The PDK used here is IHP SG13G2 with a modified .lib file: the timing, capacitance and power values were changed, while the .lef, .gds and wire RC files are unchanged. All results below are for the modified .lib, and differ from what the original PDK gives.

[src/rtl/mesh_router_sync.sv]
// mesh_router_sync
//   One node of the synchronous 2-D mesh. There are five ports, indexed
//   p = 0..4 as PE, N, E, S and W. Each input has its own FIFO. The head of
//   every FIFO is routed dimension-ordered: XY or YX, chosen by ROUTE_MODE.
//   Every output has an independent round-robin arbiter that feeds a single
//   registered output stage. A head whose destination lies outside the mesh
//   is dropped, and drop_cnt counts these drops.
//
// Ports (lane p of a packed bus is [p*WIDTH +: WIDTH]):
//   clk        rising-edge clock
//   rst_n      asynchronous active-low reset
//   in_data    5 input flits, flit = {dst_x, dst_y, payload}
//   in_valid   per-input valid
//   in_ready   per-input ready (= FIFO not full)
//   out_data   5 registered output flits
//   out_valid  per-output registered valid
//   out_ready  per-output downstream ready
//   drop_cnt   saturating count of out-of-mesh flits discarded
module mesh_router_sync #(
  parameter int WIDTH      = 15,
  parameter int X_W        = 2,
  parameter int Y_W        = 2,
  parameter int ROW        = 4,
  parameter int COL        = 4,
  parameter int X_POS      = 0,
  parameter int Y_POS      = 0,
  parameter int DEPTH      = 4,
  parameter int ROUTE_MODE = 0
) (
  input  logic               clk,
  input  logic               rst_n,
  input  logic [5*WIDTH-1:0] in_data,
  input  logic [4:0]         in_valid,
  output logic [4:0]         in_ready,
  output logic [5*WIDTH-1:0] out_data,
  output logic [4:0]         out_valid,
  input  logic [4:0]         out_ready,
  output logic [7:0]         drop_cnt
);

  localparam int PW = (DEPTH > 1) ? $clog2(DEPTH) : 1;
  localparam int CW = $clog2(DEPTH + 1);

  localparam logic [2:0] P_PE = 3'd0;
  localparam logic [2:0] P_N  = 3'd1;
  localparam logic [2:0] P_E  = 3'd2;
  localparam logic [2:0] P_S  = 3'd3;
  localparam logic [2:0] P_W  = 3'd4;

  // FIFO storage and state
  logic [WIDTH-1:0]        mem_q [5][DEPTH];
  logic [4:0][PW-1:0]      rd_q, rd_d, wr_q, wr_d;
  logic [4:0][CW-1:0]      cnt_q, cnt_d;

  // Head decode
  logic [4:0][WIDTH-1:0]   head;
  logic [4:0][2:0]         dir;
  logic [4:0]              nonempty, drop_now, push, pop;

  // Arbitration: req[o][p] = input p requests output o
  logic [4:0][4:0]         req;
  logic [4:0][2:0]         win;
  logic [4:0]              found, load;
  logic [4:0][2:0]         rr_q, rr_d;

  // Output stages and drop counter
  logic [4:0]              ov_q, ov_d;
  logic [5*WIDTH-1:0]      od_q, od_d;
  logic [7:0]              drop_q, drop_d;

  function automatic logic off_mesh(input logic [X_W-1:0] dx, input logic [Y_W-1:0] dy);
    return (int'(dx) >= COL) || (int'(dy) >= ROW);
  endfunction

  function automatic logic [2:0] route(input logic [X_W-1:0] dx, input logic [Y_W-1:0] dy);
    int x;
    int y;
    logic [2:0] r;
    x = int'(dx);
    y = int'(dy);
    if (ROUTE_MODE == 0) begin
      if (x > X_POS)      r = P_E;
      else if (x < X_POS) r = P_W;
      else if (y > Y_POS) r = P_N;
      else if (y < Y_POS) r = P_S;
      else                r = P_PE;
    end else begin
      if (y > Y_POS)      r = P_N;
      else if (y < Y_POS) r = P_S;
      else if (x > X_POS) r = P_E;
      else if (x < X_POS) r = P_W;
      else                r = P_PE;
    end
    return r;
  endfunction

  // Returns {found, index} of the first request at or after ptr, wrapping.
  // The scan runs from farthest to nearest so the nearest request wins.
  function automatic logic [3:0] rr_pick(input logic [4:0] rq, input logic [2:0] ptr);
    logic [3:0] r;
    int idx;
    r = '0;
    for (int k = 4; k >= 0; k--) begin
      idx = int'(ptr) + k;
      if (idx >= 5) idx = idx - 5;
      if (rq[idx[2:0]]) r = {1'b1, idx[2:0]};
    end
    return r;
  endfunction

  function automatic logic [PW-1:0] ptr_inc(input logic [PW-1:0] p);
    return (p == PW'(DEPTH - 1)) ? '0 : p + PW'(1);
  endfunction

  function automatic logic [7:0] sat_add(input logic [7:0] cnt, input logic [4:0] d);
    logic [8:0] s;
    s = {1'b0, cnt};
    for (int p = 0; p < 5; p++) s = s + 9'(d[p]);
    return (s > 9'd255) ? 8'hFF : s[7:0];
  endfunction

  // Head decode, ready and route compute
  always_comb begin
    for (int p = 0; p < 5; p++) begin
      head[p]     = mem_q[p][rd_q[p]];
      nonempty[p] = (cnt_q[p] != '0);
      in_ready[p] = (cnt_q[p] != CW'(DEPTH));
      push[p]     = in_valid[p] & in_ready[p];
      drop_now[p] = nonempty[p] &
                    off_mesh(head[p][WIDTH-1 -: X_W], head[p][WIDTH-X_W-1 -: Y_W]);
      dir[p]      = route(head[p][WIDTH-1 -: X_W], head[p][WIDTH-X_W-1 -: Y_W]);
    end
  end

  // Per-output arbitration; dropped heads pop without competing
  always_comb begin
    req = '0;
    for (int o = 0; o < 5; o++) begin
      for (int p = 0; p < 5; p++) begin
        req[o][p] = nonempty[p] & ~drop_now[p] & (dir[p] == 3'(o));
      end
    end
    for (int o = 0; o < 5; o++) begin
      {found[o], win[o]} = rr_pick(req[o], rr_q[o]);
      load[o] = found[o] & (~ov_q[o] | out_ready[o]);
    end
    pop = drop_now;
    for (int o = 0; o < 5; o++) begin
      if (load[o]) pop[win[o]] = 1'b1;
    end
  end

  // Next state
  always_comb begin
    for (int p = 0; p < 5; p++) begin
      wr_d[p]  = push[p] ? ptr_inc(wr_q[p]) : wr_q[p];
      rd_d[p]  = pop[p]  ? ptr_inc(rd_q[p]) : rd_q[p];
      cnt_d[p] = cnt_q[p];
      if (push[p] && !pop[p])      cnt_d[p] = cnt_q[p] + CW'(1);
      else if (!push[p] && pop[p]) cnt_d[p] = cnt_q[p] - CW'(1);
    end
    ov_d = ov_q;
    od_d = od_q;
    rr_d = rr_q;
    for (int o = 0; o < 5; o++) begin
      if (load[o]) begin
        ov_d[o]                 = 1'b1;
        od_d[o*WIDTH +: WIDTH]  = head[win[o]];
        rr_d[o]                 = (win[o] == 3'd4) ? 3'd0 : win[o] + 3'd1;
      end else if (out_ready[o]) begin
        ov_d[o] = 1'b0;
      end
    end
    drop_d = sat_add(drop_q, drop_now);
  end

  // Registered control, output stage and counters
  always_ff @(posedge clk or negedge rst_n) begin
    if (!rst_n) begin
      rd_q   <= '0;
      wr_q   <= '0;
      cnt_q  <= '0;
      rr_q   <= '0;
      ov_q   <= '0;
      od_q   <= '0;
      drop_q <= '0;
    end else begin
      rd_q   <= rd_d;
      wr_q   <= wr_d;
      cnt_q  <= cnt_d;
      rr_q   <= rr_d;
      ov_q   <= ov_d;
      od_q   <= od_d;
      drop_q <= drop_d;
    end
  end

  // FIFO storage; contents need no reset because the counts gate them
  always_ff @(posedge clk) begin
    for (int p = 0; p < 5; p++) begin
      if (push[p]) mem_q[p][wr_q[p]] <= in_data[p*WIDTH +: WIDTH];
    end
  end

  assign out_valid = ov_q;
  assign out_data  = od_q;
  assign drop_cnt  = drop_q;

endmodule

[config.mk]
export PLATFORM = ihp-sg13g2
export DESIGN_NAME = mesh_router_sync
export DESIGN_NICKNAME = d
export VERILOG_FILES = /design/src/rtl/mesh_router_sync.sv
export SDC_FILE = /design/constraint.sdc
export NUM_CORES = 1
export LEC_CHECK = 0
export BUFFER_PORTS_ARGS = -buffer_cell sg13g2_buf_2
export CAP_MARGIN = 10
export CORE_MARGIN = 24
export CORE_UTILIZATION = 40
export CTS_BUF_LIST = sg13g2_buf_4
export DETAILED_ROUTE_END_ITERATION = 8
export LIB_FILES = /design/modified/sg13g2_stdcell_typ_1p20V_25C.lib
export PLACE_DENSITY = 0.62
export SLEW_MARGIN = 15
export SYNTH_ARGS = -nofsm -noshare
export SYNTH_HDL_FRONTEND = slang
export SYNTH_SLANG_ARGS = --single-unit
[constraint.sdc]
create_clock -name clk -period 3.3 [get_ports clk]
set_clock_uncertainty 0.2 [all_clocks]
set_input_delay 0.66 -clock clk [delete_from_list [all_inputs] [get_ports clk]]
set_output_delay 0.66 -clock clk [all_outputs]
set_load 0.05 [all_outputs]
[ihp-sg13g2_excerpts/config.mk]
# Excerpt of ihp-sg13g2/config.mk
# A value set with ?= is a default, which the design's own settings replace.
export DONT_USE_CELLS += \
sg13g2_lgcp_1 \
sg13g2_sighold \
sg13g2_slgcp_1 \
sg13g2_dfrbp_2
export IO_PLACER_V ?= Metal2
export IO_PLACER_H ?= Metal3
export CORE_MARGIN ?= 17.5
export PLACE_DENSITY ?= 0.65
export MIN_ROUTING_LAYER    ?= Metal2
export MAX_ROUTING_LAYER    ?= Metal5
[ihp-sg13g2_excerpts/tech.lef]
# Excerpt of ihp-sg13g2/lef/sg13g2_tech.lef
LAYER Metal2
  TYPE ROUTING ;
  DIRECTION VERTICAL ;
  PITCH 0.48 ;
  WIDTH 0.20 ;
END Metal2
LAYER Metal3
  TYPE ROUTING ;
  DIRECTION HORIZONTAL ;
  PITCH 0.42 ;
  WIDTH 0.20 ;
END Metal3
LAYER Metal4
  TYPE ROUTING ;
  DIRECTION VERTICAL ;
  PITCH 0.48 ;
  WIDTH 0.20 ;
END Metal4
LAYER Metal5
  TYPE ROUTING ;
  DIRECTION HORIZONTAL ;
  PITCH 0.42 ;
  WIDTH 0.20 ;
END Metal5
# Excerpt of ihp-sg13g2/lef/sg13g2_stdcell.lef
SITE CoreSite
  CLASS CORE ;
  SIZE 0.48 BY 3.78 ;
END CoreSite
[ihp-sg13g2_excerpts/setRC.tcl]
# Excerpt of ihp-sg13g2/setRC.tcl
# kohm/um and pF/um, for estimates until the routed wires are extracted.
set_layer_rc -layer Metal2 -resistance 2.53519E-03 -capacitance 1.69121E-04
set_layer_rc -layer Metal3 -resistance 1.54329E-03 -capacitance 1.82832E-04
set_layer_rc -layer Metal4 -resistance 6.31424E-04 -capacitance 1.66454E-04
set_layer_rc -layer Metal5 -resistance 6.84051E-04 -capacitance 8.57431E-05
set_wire_rc -signal -resistance 2.07259E-03 -capacitance 1.73072E-04
set_wire_rc -clock -resistance 2.48603E-03 -capacitance 1.44812E-04
[ihp-sg13g2_excerpts/modified/cells.lib]
/* modified .lib: these are not the original PDK's values */
/* Excerpt of the modified library that the flow read. It holds, for a selection of cell families,
   the type with the most instances after synthesis of run 1. It also covers part of the worst setup
   path after synthesis of run 1. Delay tables are given for some arcs of that path, cut to the rows
   and columns near its slews and loads. Where several tables fit an arc's edges, the slowest sets
   its delay; tables that set no delay on this path are left out. The other tables are samples, cut
   to their first index points. Other cells, attributes and tables are omitted. */
/* /design/modified/sg13g2_stdcell_typ_1p20V_25C.lib (modified) */
library (sg13g2_stdcell_typ_1p20V_25C) {
  delay_model : table_lookup;
  capacitive_load_unit (1,pf);
  leakage_power_unit : "1pW";
  time_unit : "1ns";
  voltage_unit : "1V";
  nom_voltage : 1.2;
  power_lut_template (POWER_7x7ds1) {
    variable_1 : input_transition_time;
    variable_2 : total_output_net_capacitance;
  }
  lu_table_template (TIMING_DELAY_7x7ds1) {
    variable_1 : input_net_transition;
    variable_2 : total_output_net_capacitance;
  }
  power_lut_template (passive_POWER_7x1ds1) {
    variable_1 : input_transition_time;
  }
  cell (sg13g2_a21oi_1) {
    area : 9.072;
    cell_leakage_power : 52.6594;
    pin (Y) {
      direction : "output";
      function : "!((A1*A2)+B1)";
    }
    pin (A1) {
      direction : "input";
      capacitance : 0.00334545;
      rise_capacitance : 0.00331437;
      fall_capacitance : 0.00337653;
    }
    pin (A2) {
      direction : "input";
      capacitance : 0.00338493;
      rise_capacitance : 0.00343636;
      fall_capacitance : 0.00333351;
    }
    pin (B1) {
      direction : "input";
      capacitance : 0.0031949;
      rise_capacitance : 0.00327317;
      fall_capacitance : 0.00311665;
    }
  }
  cell (sg13g2_a22oi_1) {
    area : 10.8486;
    pin (Y) {
      direction : "output";
      function : "!((A1*A2)+(B1*B2))";
      timing () {
        related_pin : "B2";
        timing_sense : negative_unate;
        timing_type : combinational;
        when : "(A1 * !A2)";
        cell_rise (TIMING_DELAY_7x7ds1) {
          index_1 ("0.0186, 0.0966");
          index_2 ("0.001, 0.0234");
          values ( \
            "0.0395902, 0.146847", \
            "0.0621418, 0.175489" \
          );
        }
      }
    }
    pin (A1) {
      direction : "input";
      capacitance : 0.00344501;
      rise_capacitance : 0.00341943;
      fall_capacitance : 0.00347058;
    }
    pin (A2) {
      direction : "input";
      capacitance : 0.00343622;
      rise_capacitance : 0.00349324;
      fall_capacitance : 0.00337921;
    }
    pin (B1) {
      direction : "input";
      capacitance : 0.00337204;
      rise_capacitance : 0.00352431;
      fall_capacitance : 0.00321978;
    }
    pin (B2) {
      direction : "input";
      capacitance : 0.00334708;
      rise_capacitance : 0.00341746;
      fall_capacitance : 0.00327672;
    }
  }
  cell (sg13g2_and2_1) {
    area : 9.072;
    cell_leakage_power : 79.8138;
    pin (X) {
      direction : "output";
      function : "(A*B)";
      timing () {
        related_pin : "B";
        timing_sense : positive_unate;
        timing_type : combinational;
        cell_rise (TIMING_DELAY_7x7ds1) {
          index_1 ("0.0186, 0.0966");
          index_2 ("0.001, 0.0234");
          values ( \
            "0.0878719, 0.173237", \
            "0.12621, 0.212553" \
          );
        }
      }
    }
    pin (A) {
      direction : "input";
      capacitance : 0.00233916;
      rise_capacitance : 0.00234082;
      fall_capacitance : 0.00233748;
    }
    pin (B) {
      direction : "input";
      capacitance : 0.00233323;
      rise_capacitance : 0.00238234;
      fall_capacitance : 0.00228412;
    }
  }
  cell (sg13g2_buf_1) {
    area : 7.2576;
    cell_leakage_power : 82.7377;
    pin (X) {
      direction : "output";
      function : "A";
      timing () {
        related_pin : "A";
        timing_sense : positive_unate;
        timing_type : combinational;
        cell_rise (TIMING_DELAY_7x7ds1) {
          index_1 ("0.0186, 0.0966");
          index_2 ("0.001, 0.0234");
          values ( \
            "0.0397607, 0.092252", \
            "0.0663794, 0.119382" \
          );
        }
      }
      internal_power () {
        related_pin : "A";
        rise_power (POWER_7x7ds1) {
          index_1 ("0.0186, 0.0966");
          index_2 ("0.001, 0.0234");
          values ( \
            "0.0044001, 0.0047158", \
            "0.00419115, 0.00444991" \
          );
        }
      }
    }
    pin (A) {
      direction : "input";
      capacitance : 0.00192388;
      rise_capacitance : 0.00194882;
      fall_capacitance : 0.00189894;
    }
  }
  cell (sg13g2_dfrbpq_1) {
    area : 48.9888;
    cell_leakage_power : 413.518;
    pin (Q) {
      direction : "output";
      function : "IQ";
      timing () {
        related_pin : "CLK";
        timing_sense : non_unate;
        timing_type : rising_edge;
        cell_rise (TIMING_DELAY_7x7ds1) {
          index_1 ("0.0186, 0.0966");
          index_2 ("0.001, 0.0234");
          values ( \
            "0.189138, 0.268083", \
            "0.234598, 0.314239" \
          );
        }
      }
    }
    pin (CLK) {
      direction : "input";
      capacitance : 0.00312974;
      rise_capacitance : 0.00335537;
      fall_capacitance : 0.0028665;
      internal_power () {
        rise_power (passive_POWER_7x1ds1) {
          index_1 ("0.0186, 0.0966");
          values ( \
            "0.00640714, 0.00618309" \
          );
        }
      }
    }
    pin (D) {
      direction : "input";
      capacitance : 0.00160417;
      rise_capacitance : 0.00159277;
      fall_capacitance : 0.00161558;
    }
    pin (RESET_B) {
      direction : "input";
      capacitance : 0.00574793;
      rise_capacitance : 0.00575915;
      fall_capacitance : 0.00573857;
    }
    ff (IQ,IQN) {
      clear : "RESET_B'";
      clocked_on : "CLK";
      next_state : "D";
    }
  }
  cell (sg13g2_inv_1) {
    area : 5.4432;
    cell_leakage_power : 49.1425;
    pin (Y) {
      direction : "output";
      function : "!(A)";
      timing () {
        related_pin : "A";
        timing_sense : negative_unate;
        timing_type : combinational;
        cell_rise (TIMING_DELAY_7x7ds1) {
          index_1 ("0.0186, 0.0966");
          index_2 ("0.001, 0.0234");
          values ( \
            "0.0180969, 0.0747093", \
            "0.0350534, 0.112094" \
          );
        }
      }
    }
    pin (A) {
      direction : "input";
      capacitance : 0.00275275;
      rise_capacitance : 0.00280243;
      fall_capacitance : 0.00270308;
    }
  }
  cell (sg13g2_mux2_1) {
    area : 18.144;
    cell_leakage_power : 140.413;
    pin (X) {
      direction : "output";
      function : "(!S*A0)+(S*A1)";
      internal_power () {
        related_pin : "S";
        rise_power (POWER_7x7ds1) {
          index_1 ("0.0186, 0.0966, 0.174");
          index_2 ("0.001, 0.0234, 0.039");
          values ( \
            "0.00735218, 0.00766047, 0.00768274", \
            "0.0072782, 0.00757085, 0.00761816", \
            "0.00725293, 0.00748823, 0.00753813" \
          );
        }
      }
    }
    pin (A0) {
      direction : "input";
      capacitance : 0.00308641;
      rise_capacitance : 0.00313354;
      fall_capacitance : 0.00303927;
    }
    pin (A1) {
      direction : "input";
      capacitance : 0.00320192;
      rise_capacitance : 0.00324886;
      fall_capacitance : 0.00315498;
    }
    pin (S) {
      direction : "input";
      capacitance : 0.00560584;
      rise_capacitance : 0.00565721;
      fall_capacitance : 0.00555447;
    }
  }
  cell (sg13g2_mux4_1) {
    area : 38.1024;
    pin (X) {
      direction : "output";
      function : "(A0*(!S0*!S1))+(A1*(S0*!S1))+(A2*(!S0*S1))+(A3*(S0*S1))";
      timing () {
        related_pin : "S0";
        timing_sense : negative_unate;
        timing_type : combinational;
        when : "(A2 * !A3 * S1)";
        cell_fall (TIMING_DELAY_7x7ds1) {
          index_1 ("0.0186, 0.0966, 0.174");
          index_2 ("0.001, 0.0234, 0.039");
          values ( \
            "0.245492, 0.347482, 0.398166", \
            "0.295379, 0.397191, 0.448012", \
            "0.327203, 0.428904, 0.479173" \
          );
        }
      }
    }
    pin (A0) {
      direction : "input";
      capacitance : 0.00308846;
      rise_capacitance : 0.00313673;
      fall_capacitance : 0.0030402;
    }
    pin (A1) {
      direction : "input";
      capacitance : 0.00306331;
      rise_capacitance : 0.00310861;
      fall_capacitance : 0.00301802;
    }
    pin (A2) {
      direction : "input";
      capacitance : 0.00308697;
      rise_capacitance : 0.00313331;
      fall_capacitance : 0.00304062;
    }
    pin (A3) {
      direction : "input";
      capacitance : 0.00315552;
      rise_capacitance : 0.00320056;
      fall_capacitance : 0.00311046;
    }
    pin (S0) {
      direction : "input";
      capacitance : 0.00915615;
      rise_capacitance : 0.010912;
      fall_capacitance : 0.00740026;
    }
    pin (S1) {
      direction : "input";
      capacitance : 0.00557004;
      rise_capacitance : 0.00563136;
      fall_capacitance : 0.00550871;
    }
  }
  cell (sg13g2_nand2_1) {
    area : 7.2576;
    cell_leakage_power : 60.9342;
    pin (Y) {
      direction : "output";
      function : "!(A*B)";
    }
    pin (A) {
      direction : "input";
      capacitance : 0.0026262;
      rise_capacitance : 0.00266415;
      fall_capacitance : 0.00258824;
    }
    pin (B) {
      direction : "input";
      capacitance : 0.00271009;
      rise_capacitance : 0.00281739;
      fall_capacitance : 0.00260278;
    }
  }
  cell (sg13g2_nand2b_1) {
    area : 9.072;
    pin (Y) {
      direction : "output";
      function : "!(!A_N*B)";
      timing () {
        related_pin : "A_N";
        timing_sense : positive_unate;
        timing_type : combinational;
        cell_rise (TIMING_DELAY_7x7ds1) {
          index_1 ("0.0186, 0.0966, 0.174");
          index_2 ("0.001, 0.0234");
          values ( \
            "0.0609452, 0.137549", \
            "0.0999661, 0.177237", \
            "0.124576, 0.202554" \
          );
        }
      }
    }
    pin (A_N) {
      direction : "input";
      capacitance : 0.00204038;
      rise_capacitance : 0.00206761;
      fall_capacitance : 0.00201316;
    }
    pin (B) {
      direction : "input";
      capacitance : 0.00275309;
      rise_capacitance : 0.00286078;
      fall_capacitance : 0.00264541;
    }
  }
  cell (sg13g2_nor2_1) {
    area : 7.2576;
    cell_leakage_power : 43.9495;
    pin (Y) {
      direction : "output";
      function : "!(A+B)";
      timing () {
        related_pin : "A";
        timing_sense : negative_unate;
        timing_type : combinational;
        cell_fall (TIMING_DELAY_7x7ds1) {
          index_1 ("0.0186, 0.0966, 0.174");
          index_2 ("0.001, 0.0234");
          values ( \
            "0.0274102, 0.0835589", \
            "0.056066, 0.134339", \
            "0.0724991, 0.172923" \
          );
        }
      }
    }
    pin (A) {
      direction : "input";
      capacitance : 0.0035576;
      rise_capacitance : 0.00352425;
      fall_capacitance : 0.00359094;
    }
    pin (B) {
      direction : "input";
      capacitance : 0.0034153;
      rise_capacitance : 0.00350154;
      fall_capacitance : 0.00332905;
    }
  }
  cell (sg13g2_o21ai_1) {
    area : 9.072;
    cell_leakage_power : 83.5824;
    pin (Y) {
      direction : "output";
      function : "!((A1+A2)*B1)";
      timing () {
        related_pin : "A1";
        timing_sense : negative_unate;
        timing_type : combinational;
        cell_rise (TIMING_DELAY_7x7ds1) {
          index_1 ("0.0186, 0.0966");
          index_2 ("0.001, 0.0234, 0.039");
          values ( \
            "0.0528048, 0.176665, 0.261477", \
            "0.0753252, 0.202265, 0.287301" \
          );
        }
      }
    }
    pin (A1) {
      direction : "input";
      capacitance : 0.00273096;
      rise_capacitance : 0.00280599;
      fall_capacitance : 0.00265593;
    }
    pin (A2) {
      direction : "input";
      capacitance : 0.00270589;
      rise_capacitance : 0.00285731;
      fall_capacitance : 0.00255446;
    }
    pin (B1) {
      direction : "input";
      capacitance : 0.0025998;
      rise_capacitance : 0.00267269;
      fall_capacitance : 0.00252691;
    }
  }
  cell (sg13g2_or2_1) {
    area : 9.072;
    cell_leakage_power : 101.108;
    pin (X) {
      direction : "output";
      function : "(A+B)";
      timing () {
        related_pin : "A";
        timing_sense : positive_unate;
        timing_type : combinational;
        cell_fall (TIMING_DELAY_7x7ds1) {
          index_1 ("0.0186, 0.0966, 0.174");
          index_2 ("0.001, 0.0234");
          values ( \
            "0.0723281, 0.122753", \
            "0.0952286, 0.146295", \
            "0.111224, 0.163603" \
          );
        }
      }
    }
    pin (A) {
      direction : "input";
      capacitance : 0.00219719;
      rise_capacitance : 0.00218878;
      fall_capacitance : 0.00220559;
    }
    pin (B) {
      direction : "input";
      capacitance : 0.00204444;
      rise_capacitance : 0.00209057;
      fall_capacitance : 0.00199829;
    }
  }
  cell (sg13g2_tiehi) {
    area : 7.2576;
    cell_leakage_power : 34.8397;
    pin (L_HI) {
      direction : "output";
      function : "1";
    }
  }
  cell (sg13g2_xnor2_1) {
    area : 14.5152;
    cell_leakage_power : 126.599;
    pin (Y) {
      direction : "output";
      function : "!(A^B)";
      timing () {
        related_pin : "A";
        timing_sense : non_unate;
        timing_type : combinational;
        cell_rise (TIMING_DELAY_7x7ds1) {
          index_1 ("0.0186, 0.0966");
          index_2 ("0.001, 0.0234");
          values ( \
            "0.0446048, 0.15286", \
            "0.067189, 0.179238" \
          );
        }
      }
    }
    pin (A) {
      direction : "input";
      capacitance : 0.00607153;
      rise_capacitance : 0.00610738;
      fall_capacitance : 0.00603569;
    }
    pin (B) {
      direction : "input";
      capacitance : 0.00549537;
      rise_capacitance : 0.00551838;
      fall_capacitance : 0.00547237;
    }
  }
}
# results with the modified .lib
* Cells and area after synthesis of run 1, for the excerpt's cell types *
instances and area
  cell              count  total area (um^2)
  dfrbpq_1          392    19203.6
  mux2_1            369    6695.1
  buf_1             271    1966.8
  mux4_1            114    4343.7
  nor2_1            97     704.0
  nand2_1           88     638.7
  a21oi_1           78     707.6
  o21ai_1           58     526.2
  a22oi_1           37     401.4
  inv_1             34     185.1
  and2_1            32     290.3
  xnor2_1           30     435.5
  or2_1             22     199.6
  nand2b_1          20     181.4
  tiehi             1      7.3
  other types (23)  270    3202.4
  total             1913   39688.6

* Slew, load and delay along the worst setup path after synthesis of run 1 *
No wires, ideal clock.

launch
  path type = reg2reg
  launch clock arrival = 0.0000 ns

arc by arc
  cell      arc       transitions   input transition (ns)  output load (pF)  cell delay (ns)  output arrival (ns)
  dfrbpq_1  CLK to Q  rise to rise  0.0000                 0.0033            0.1863           0.1863
  buf_4     A to X    rise to rise  0.0314                 0.0760            0.1113           0.2976
  mux4_1    S0 to X   rise to fall  0.0724                 0.0079            0.3112           0.6087
  or2_1     A to X    fall to fall  0.0673                 0.0022            0.0893           0.6981
  buf_2     A to X    fall to fall  0.0207                 0.0156            0.0654           0.7634
  a22oi_1   B2 to Y   fall to rise  0.0296                 0.0048            0.0609           0.8243
  and3_2    C to X    rise to rise  0.0684                 0.0069            0.1931           1.0174
  a21oi_1   A2 to Y   rise to fall  0.0515                 0.0126            0.0866           1.1039
  nor4_2    A to Y    fall to rise  0.0823                 0.0082            0.1913           1.2952
  nand2b_1  A_N to Y  rise to rise  0.1460                 0.0020            0.1190           1.4142
  buf_1     A to X    rise to rise  0.0468                 0.0228            0.1007           1.5149
  nor2_1    A to Y    rise to fall  0.0812                 0.0032            0.0578           1.5727
  a22oi_1   B1 to Y   fall to rise  0.0472                 0.0117            0.1072           1.6798
  nand4_1   D to Y    rise to fall  0.1123                 0.0056            0.1749           1.8547
  mux2_1    S to X    fall to rise  0.1196                 0.0024            0.2007           2.0554
  and2_1    B to X    rise to rise  0.0382                 0.0016            0.0998           2.1552

at the end point
  arrival time = 2.1552 ns
  data required time = 2.9572 ns
  setup slack = 0.8020 ns

# results with the modified .lib
==> results by group, run 1 <==
Die
  – Die H: 363 microns
  – Tapcells: 0
  – Core area: 97600 sq um
  – Ports: 180
  – Row count: 82
  – Die area: 131800 sq um
  – Starting Density: 0.4067
  – Die W: 363 microns

Route
  – WL final: 83540 microns
  – Drt initial violations: 927
  – Vias/cell: 6.391
  – Antenna Violating Nets Remaining: 0
  – DRC: 0
  – Mean routed wirelength per cell: 34.82 microns
  – Pre-Repair DR Iteration Count: 5
  – Vias: 15330

Job
  – Max_cap viols: 0

Synth
  – Mapped Cells: 1913
  – Post-synthesis register bit count: 392
  – Mapped Area: 39690 sq um
  – Avg Cell Area, Syn: 20.75 sq um
  – Netlist cell types: 38
  – Ys flop type: dfrbpq_1
  – Synth cell count leaders: 392 x dfrbpq_1, 369 x mux2_1, 271 x buf_1
  – Largest cells by area after synthesis: dfrbpq_1 48%, mux2_1 17%, mux4_1 11%, buf_1 5.0%, a21oi_1 1.8%
  – Seq/Total Area, Yosys: 0.4839
  – Post-synth top area share: 0.4839
  – Dominant cell type by area after synthesis: dfrbpq_1
  – Top-count cell post-synth: dfrbpq_1
  – Synth warnings: 2

Layout
  – N_diodes: 0
  – Layout area overhead: 11.51%
  – Fill cells: 5614
  – Ratio of cells with drive above 1 in the final layout: 0.1384
  – Final nets: 2437

Timing
  – Crit path time final: 3148 ps
  – Period utilisation layout: 0.9539
  – Max-fanout violation count: 1
  – RSZ-0062 raised after global routing: false
  – Final setup violation count: 0
  – Fmax: 317.7 MHz
  – Hold Vio Cnt, Final: 0
  – Worst Max-Slew Pin Slew: 823.7 ps
  – Slew Limit Headroom: 0.6715
  – Final slew viol count: 0
  – Setup TNS: 0 ps

Worst setup path
  – Worst EP required: 3320 ps
  – Worst setup EP type: register
  – Worst Path Max Fanout: 7
  – Crit start category: register
  – Crit path kind: register to register
  – WP data arrival: 3170 ps
  – Flop2flop setup slack: 150 ps

CTS
  – CTS Buffer Depth: 3
  – Clock latency on the worst-skew pair: 390 ps
  – H-tree Lvls: 4
  – Clock slew at reported path FFs: 30 ps
  – TritonCTS buffer count: 104
  – CTS root buffer: buf_4
  – CTS tree: done
  – CTS Sinks: 392

Placement
  – Final RePlAce weighted congestion: 0.5430
  – # port buffers: 137
  – DP HPWL: 65610 microns

Global route
  – Initial antenna violation count: 1
  – Grt ovf: 0
  – Vias in the first global route: 15930
  – Pin count of the biggest net entering global routing: 17
  – Total global-route track usage: 0.08132
  – First-pass GRT wire length: 123100 microns

Status
  – Status: finished, violations left
  – Failing checks: max-fanout violations

Worst hold path
  – Class of the worst hold path: register to register
## worst max-delay path: stages (launching register included)
cell and delay, ps:
dfrbpq_1 250, buf_2 140, mux4_1 410, o21ai_1 250, nor3_1 130, nor4_1 180, a21oi_1 130, or3_1 130
a221oi_1 300, buf_2 180, buf_1 160, mux4_1 350, a21oi_1 110, a21oi_1 70
## logic make-up after synthesis
family,Yosys count,synth area share
and+or+nand+nor,423,0.09669
AOI/OAI and AO/OA,214,0.05551
muxes,483,0.2781
buffers and inverters,367,0.07374
other,2,0.0003657
xor gates and xnor gates,32,0.01170
DFF,392,0.4839
## final cells by class
type                       count  area, sq um  area share
sequential                   392        19210      0.4340
multi-input combinational   1152        17560      0.3967
timing repair buffer         324         2644     0.05973
tie                          340         2468     0.05576
clock buffer                 145         2105     0.04756
inverter                      36        199.6    0.004510
clock inverter                10        79.83    0.001804
## routing by layer
layer	wire length [microns]	GRT usage	vias up
Metal3	38670	0.1358	380
Metal1	-	-	7744
Metal2	41940	0.1932	7206
Metal5	14	0	-
Metal4	2907	0.001718	2
## metrics by stage
step                      utilization  cell area [sq um]  setup slack, ps  hold WS, ps  cells
after floorplan                     -              42140            802.0        137.7   2251
after global placement         0.4302              41990            132.8        114.1   2235
after detailed placement       0.4302              41990            83.78        125.3   2235
after CTS                      0.4526              44170            77.28        137.4   2390
after global routing           0.4535              44260            10.91        146.0   2399
final                          0.4535              44260            152.3        130.6   2399
## worst paths after layout
| kind | start | endpoint | depth (start not counted) |
|---|---|---|---|
| min | out_data[13] | out_data[13] | 1 |
| max in group asynchronous | rst_n | out_data[21] | 4 |
| min in group asynchronous | rst_n | rr_q[7] | 2 |
| max reg2reg | rd_q[0] | out_data[40] | 13 |
| max | rd_q[0] | out_data[40] | 13 |
| min reg2reg | out_data[13] | out_data[13] | 1 |
## layout by cell type, fill, tap and decap left out, types with 58 or more instances in the layout
cell      count
nor2_1       97
buf_1       163
o21ai_1      58
dfrbpq_1    391
mux2_1      369
nand2_1      88
mux4_1      114
tiehi       300
a21oi_1      78
buf_2       161
buf_4       145
## registers in the layout (all words and copies together) (netlist names)
register,cells
rr_q,9
out_valid,3
rd_q,10
mem_q,300
cnt_q,15
out_data,45
wr_q,10
## repair_timing
action / 4_1_cts / 5_1_grt
gates resized for setup: 0 / 2
hold buffers: 0 / 0
hold endpoints to repair: 0 / 0
setup endpoints to repair: 0 / 16
setup buffers: 0 / 9
Power of run 1 is left out: the tool's default activity adds up to more than one toggle a clock period on the data nets, which glitch-free logic cannot reach.
==> inputs of run 2 (changes only) <==
- RECOVER_POWER: not set -> 100
- clock period: 3.3 -> 3.65 ns (I/O delays scaled with it)
# results with the modified .lib
==> run 2 against run 1 <==
Effect of this change:
- the run still ends with max-fanout violations unresolved
- highest routed layer unchanged
- cell count down 1.3%
- first-iteration DRC count down 0.54%
- sequential share of layout area up 0.32 points
- cell area down 0.73%
- worst hold slack better by 2.7 ps
- register-to-register slack better by 40 ps
- global-route usage about the same
- wire length about the same
- setup slack better by 44 ps
- clock-buffer cell count up 4
- largest cell class unchanged
==> results by group, run 2 (same netlist as run 1, synthesis figures left out) <==
Status
  – Status: finished, violations left (unchanged)
  – Failing checks: max-fanout violations (unchanged)

Layout
  – Leading cell type in the layout, fill and taps excluded: dfrbpq_1 (unchanged)
  – Layout area overhead: 10.69% (was 11.51%)
  – Commonest non-fill, non-tap cells in the layout: 392 x dfrbpq_1, 369 x mux2_1, 300 x tiehi (was 391 x dfrbpq_1, 369 x mux2_1, 300 x tiehi)
  – Final nets: 2394 (was 2437)
  – Ratio of cells with drive above 1 in the final layout: 0.1144 (was 0.1384)
  – N_diodes: 0 (unchanged)
  – Max reg flops: 300 (unchanged)

CTS
  – CTS Sinks: 392 (unchanged)
  – Setup Fix Bufs, Post-CTS: 0 (unchanged)
  – Clock latency on the worst-skew pair: 400 ps (was 390 ps)
  – H-tree Lvls: 4 (unchanged)
  – CTS tree: done (unchanged)
  – Post-CTS sizing: 0 (unchanged)
  – Clock slew at reported path FFs: 40 ps (was 30 ps)
  – CTS Hold Bufs: 0 (unchanged)
  – CTS root buffer: buf_4 (unchanged)
  – CTS Buffer Depth: 3 (unchanged)
  – TritonCTS buffer count: 105 (was 104)

Worst setup path
  – Crit path kind: register to register (unchanged)
  – Crit start category: register (unchanged)
  – Worst EP required: 3690 ps (was 3320 ps)
  – WP data arrival: 3500 ps (was 3170 ps)
  – Worst setup EP type: register (unchanged)
  – Worst Path Max Fanout: 7 (unchanged)

Global route
  – Pin count of the biggest net entering global routing: 17 (unchanged)
  – Total global-route track usage: 0.08129 (was 0.08132)
  – Vias in the first global route: 15800 (was 15930)
  – Initial antenna violation count: 1 (unchanged)
  – First-pass GRT wire length: 122400 microns (was 123100 microns)
  – Grt ovf: 0 (unchanged)

Die
  – Tapcells: 0 (unchanged)
  – Die H: 363 microns (unchanged)
  – Ports: 180 (unchanged)
  – Row count: 82 (unchanged)
  – Die area: 131800 sq um (unchanged)
  – Die W: 363 microns (unchanged)
  – Core area: 97600 sq um (unchanged)
  – Starting Density: 0.4067 (unchanged)

Timing
  – Slew Limit Headroom: 0.6575 (was 0.6715)
  – Max-fanout violation count: 1 (unchanged)
  – Final slew viol count: 0 (unchanged)
  – Final setup violation count: 0 (unchanged)
  – Hold Vio Cnt, Final: 0 (unchanged)
  – Fmax: 289.6 MHz (was 317.7 MHz)
  – Crit path time final: 3453 ps (was 3148 ps)
  – Setup TNS: 0 ps (unchanged)
  – RSZ-0062 raised after global routing: false (unchanged)
  – Period utilisation layout: 0.9461 (was 0.9539)
  – Worst Max-Slew Pin Slew: 858.9 ps (was 823.7 ps)
  – Final hold slack: 133.3 ps (was 130.6 ps)

Placement
  – DP HPWL: 65760 microns (was 65610 microns)
  – # port buffers: 137 (unchanged)
  – Final RePlAce weighted congestion: 0.5470 (was 0.5430)

Route
  – Vias/cell: 6.394 (was 6.391)
  – DRC: 0 (unchanged)
  – Antenna Violating Nets Remaining: 0 (unchanged)
  – Drt initial violations: 922 (was 927)
  – Mean routed wirelength per cell: 35.27 microns (was 34.82 microns)
  – Pre-Repair DR Iteration Count: 5 (unchanged)
  – WL final: 83520 microns (was 83540 microns)
  – Vias: 15140 (was 15330)

Worst hold path
  – Class of the worst hold path: register to register (unchanged)

Job
  – Max_cap viols: 0 (unchanged)
run 2: cell types whose count changed in the layout (fill, tap and decap cells not counted):
cell,change
nor4_2,-1
nor4_1,+1
inv_2,+5
buf_2,-72
buf_1,+28
dfrbpq_2,-1
inv_4,+4
dfrbpq_1,+1
buf_4,+4
run 2: final timing paths:
kind	startpoint	to	slack [ps]	depth (start not counted)
min in group asynchronous	rst_n	wr_q[0]	510	1
max reg2reg	rd_q[4]	out_data[21]	200	12
max	rd_q[4]	out_data[21]	200	12
max in group asynchronous	rst_n	out_data[35]	1860	5
min reg2reg	out_data[13]	out_data[13]	130	1
min	out_data[13]	out_data[13]	130	1
run 2: worst max-delay path, stage by stage, from the launching register on:
cell and delay, ps:
dfrbpq_1 360, buf_2 190, mux4_1 460, or2_1 130, o21ai_1 90, nand2_1 140, and4_1 160, nor4_1 230
nand3_1 220, nand2_1 290, buf_1 260, mux4_1 390, mux2_1 160
run 2: through the flow:
stage | util | std cells | area, sq um | worst slack, ps
2_1_floorplan | - | 2251 | 42140 | 1152
3_3_place_gp | 0.4275 | 2200 | 41720 | 356.6
3_5_place_dp | 0.4275 | 2200 | 41720 | 306.0
4_1_cts | 0.4513 | 2368 | 44050 | 287.4
5_1_grt | 0.4501 | 2368 | 43930 | 31.20
6_report | 0.4501 | 2368 | 43930 | 196.7
run 2: layout make-up:
class                   instances  area, sq um
fillers                      5615        53670
flip-flops and latches        392        19200
multi-input cells            1152        17550
tie cells                     340         2468
repair buffers                280         2194
clock buffers                 149         2163
inverters                      36        199.6
clock inverters                19        159.7
run 2: layer usage:
metal   vias up  wire length (microns)  track usage
Metal1     7660                      -            -
Metal2     7093                  42190       0.1927
Metal3      375                  39090       0.1372
Metal4       12                   2193    0.0003500
Metal5        -                     48            0
Power of run 2 is left out for the same reason.
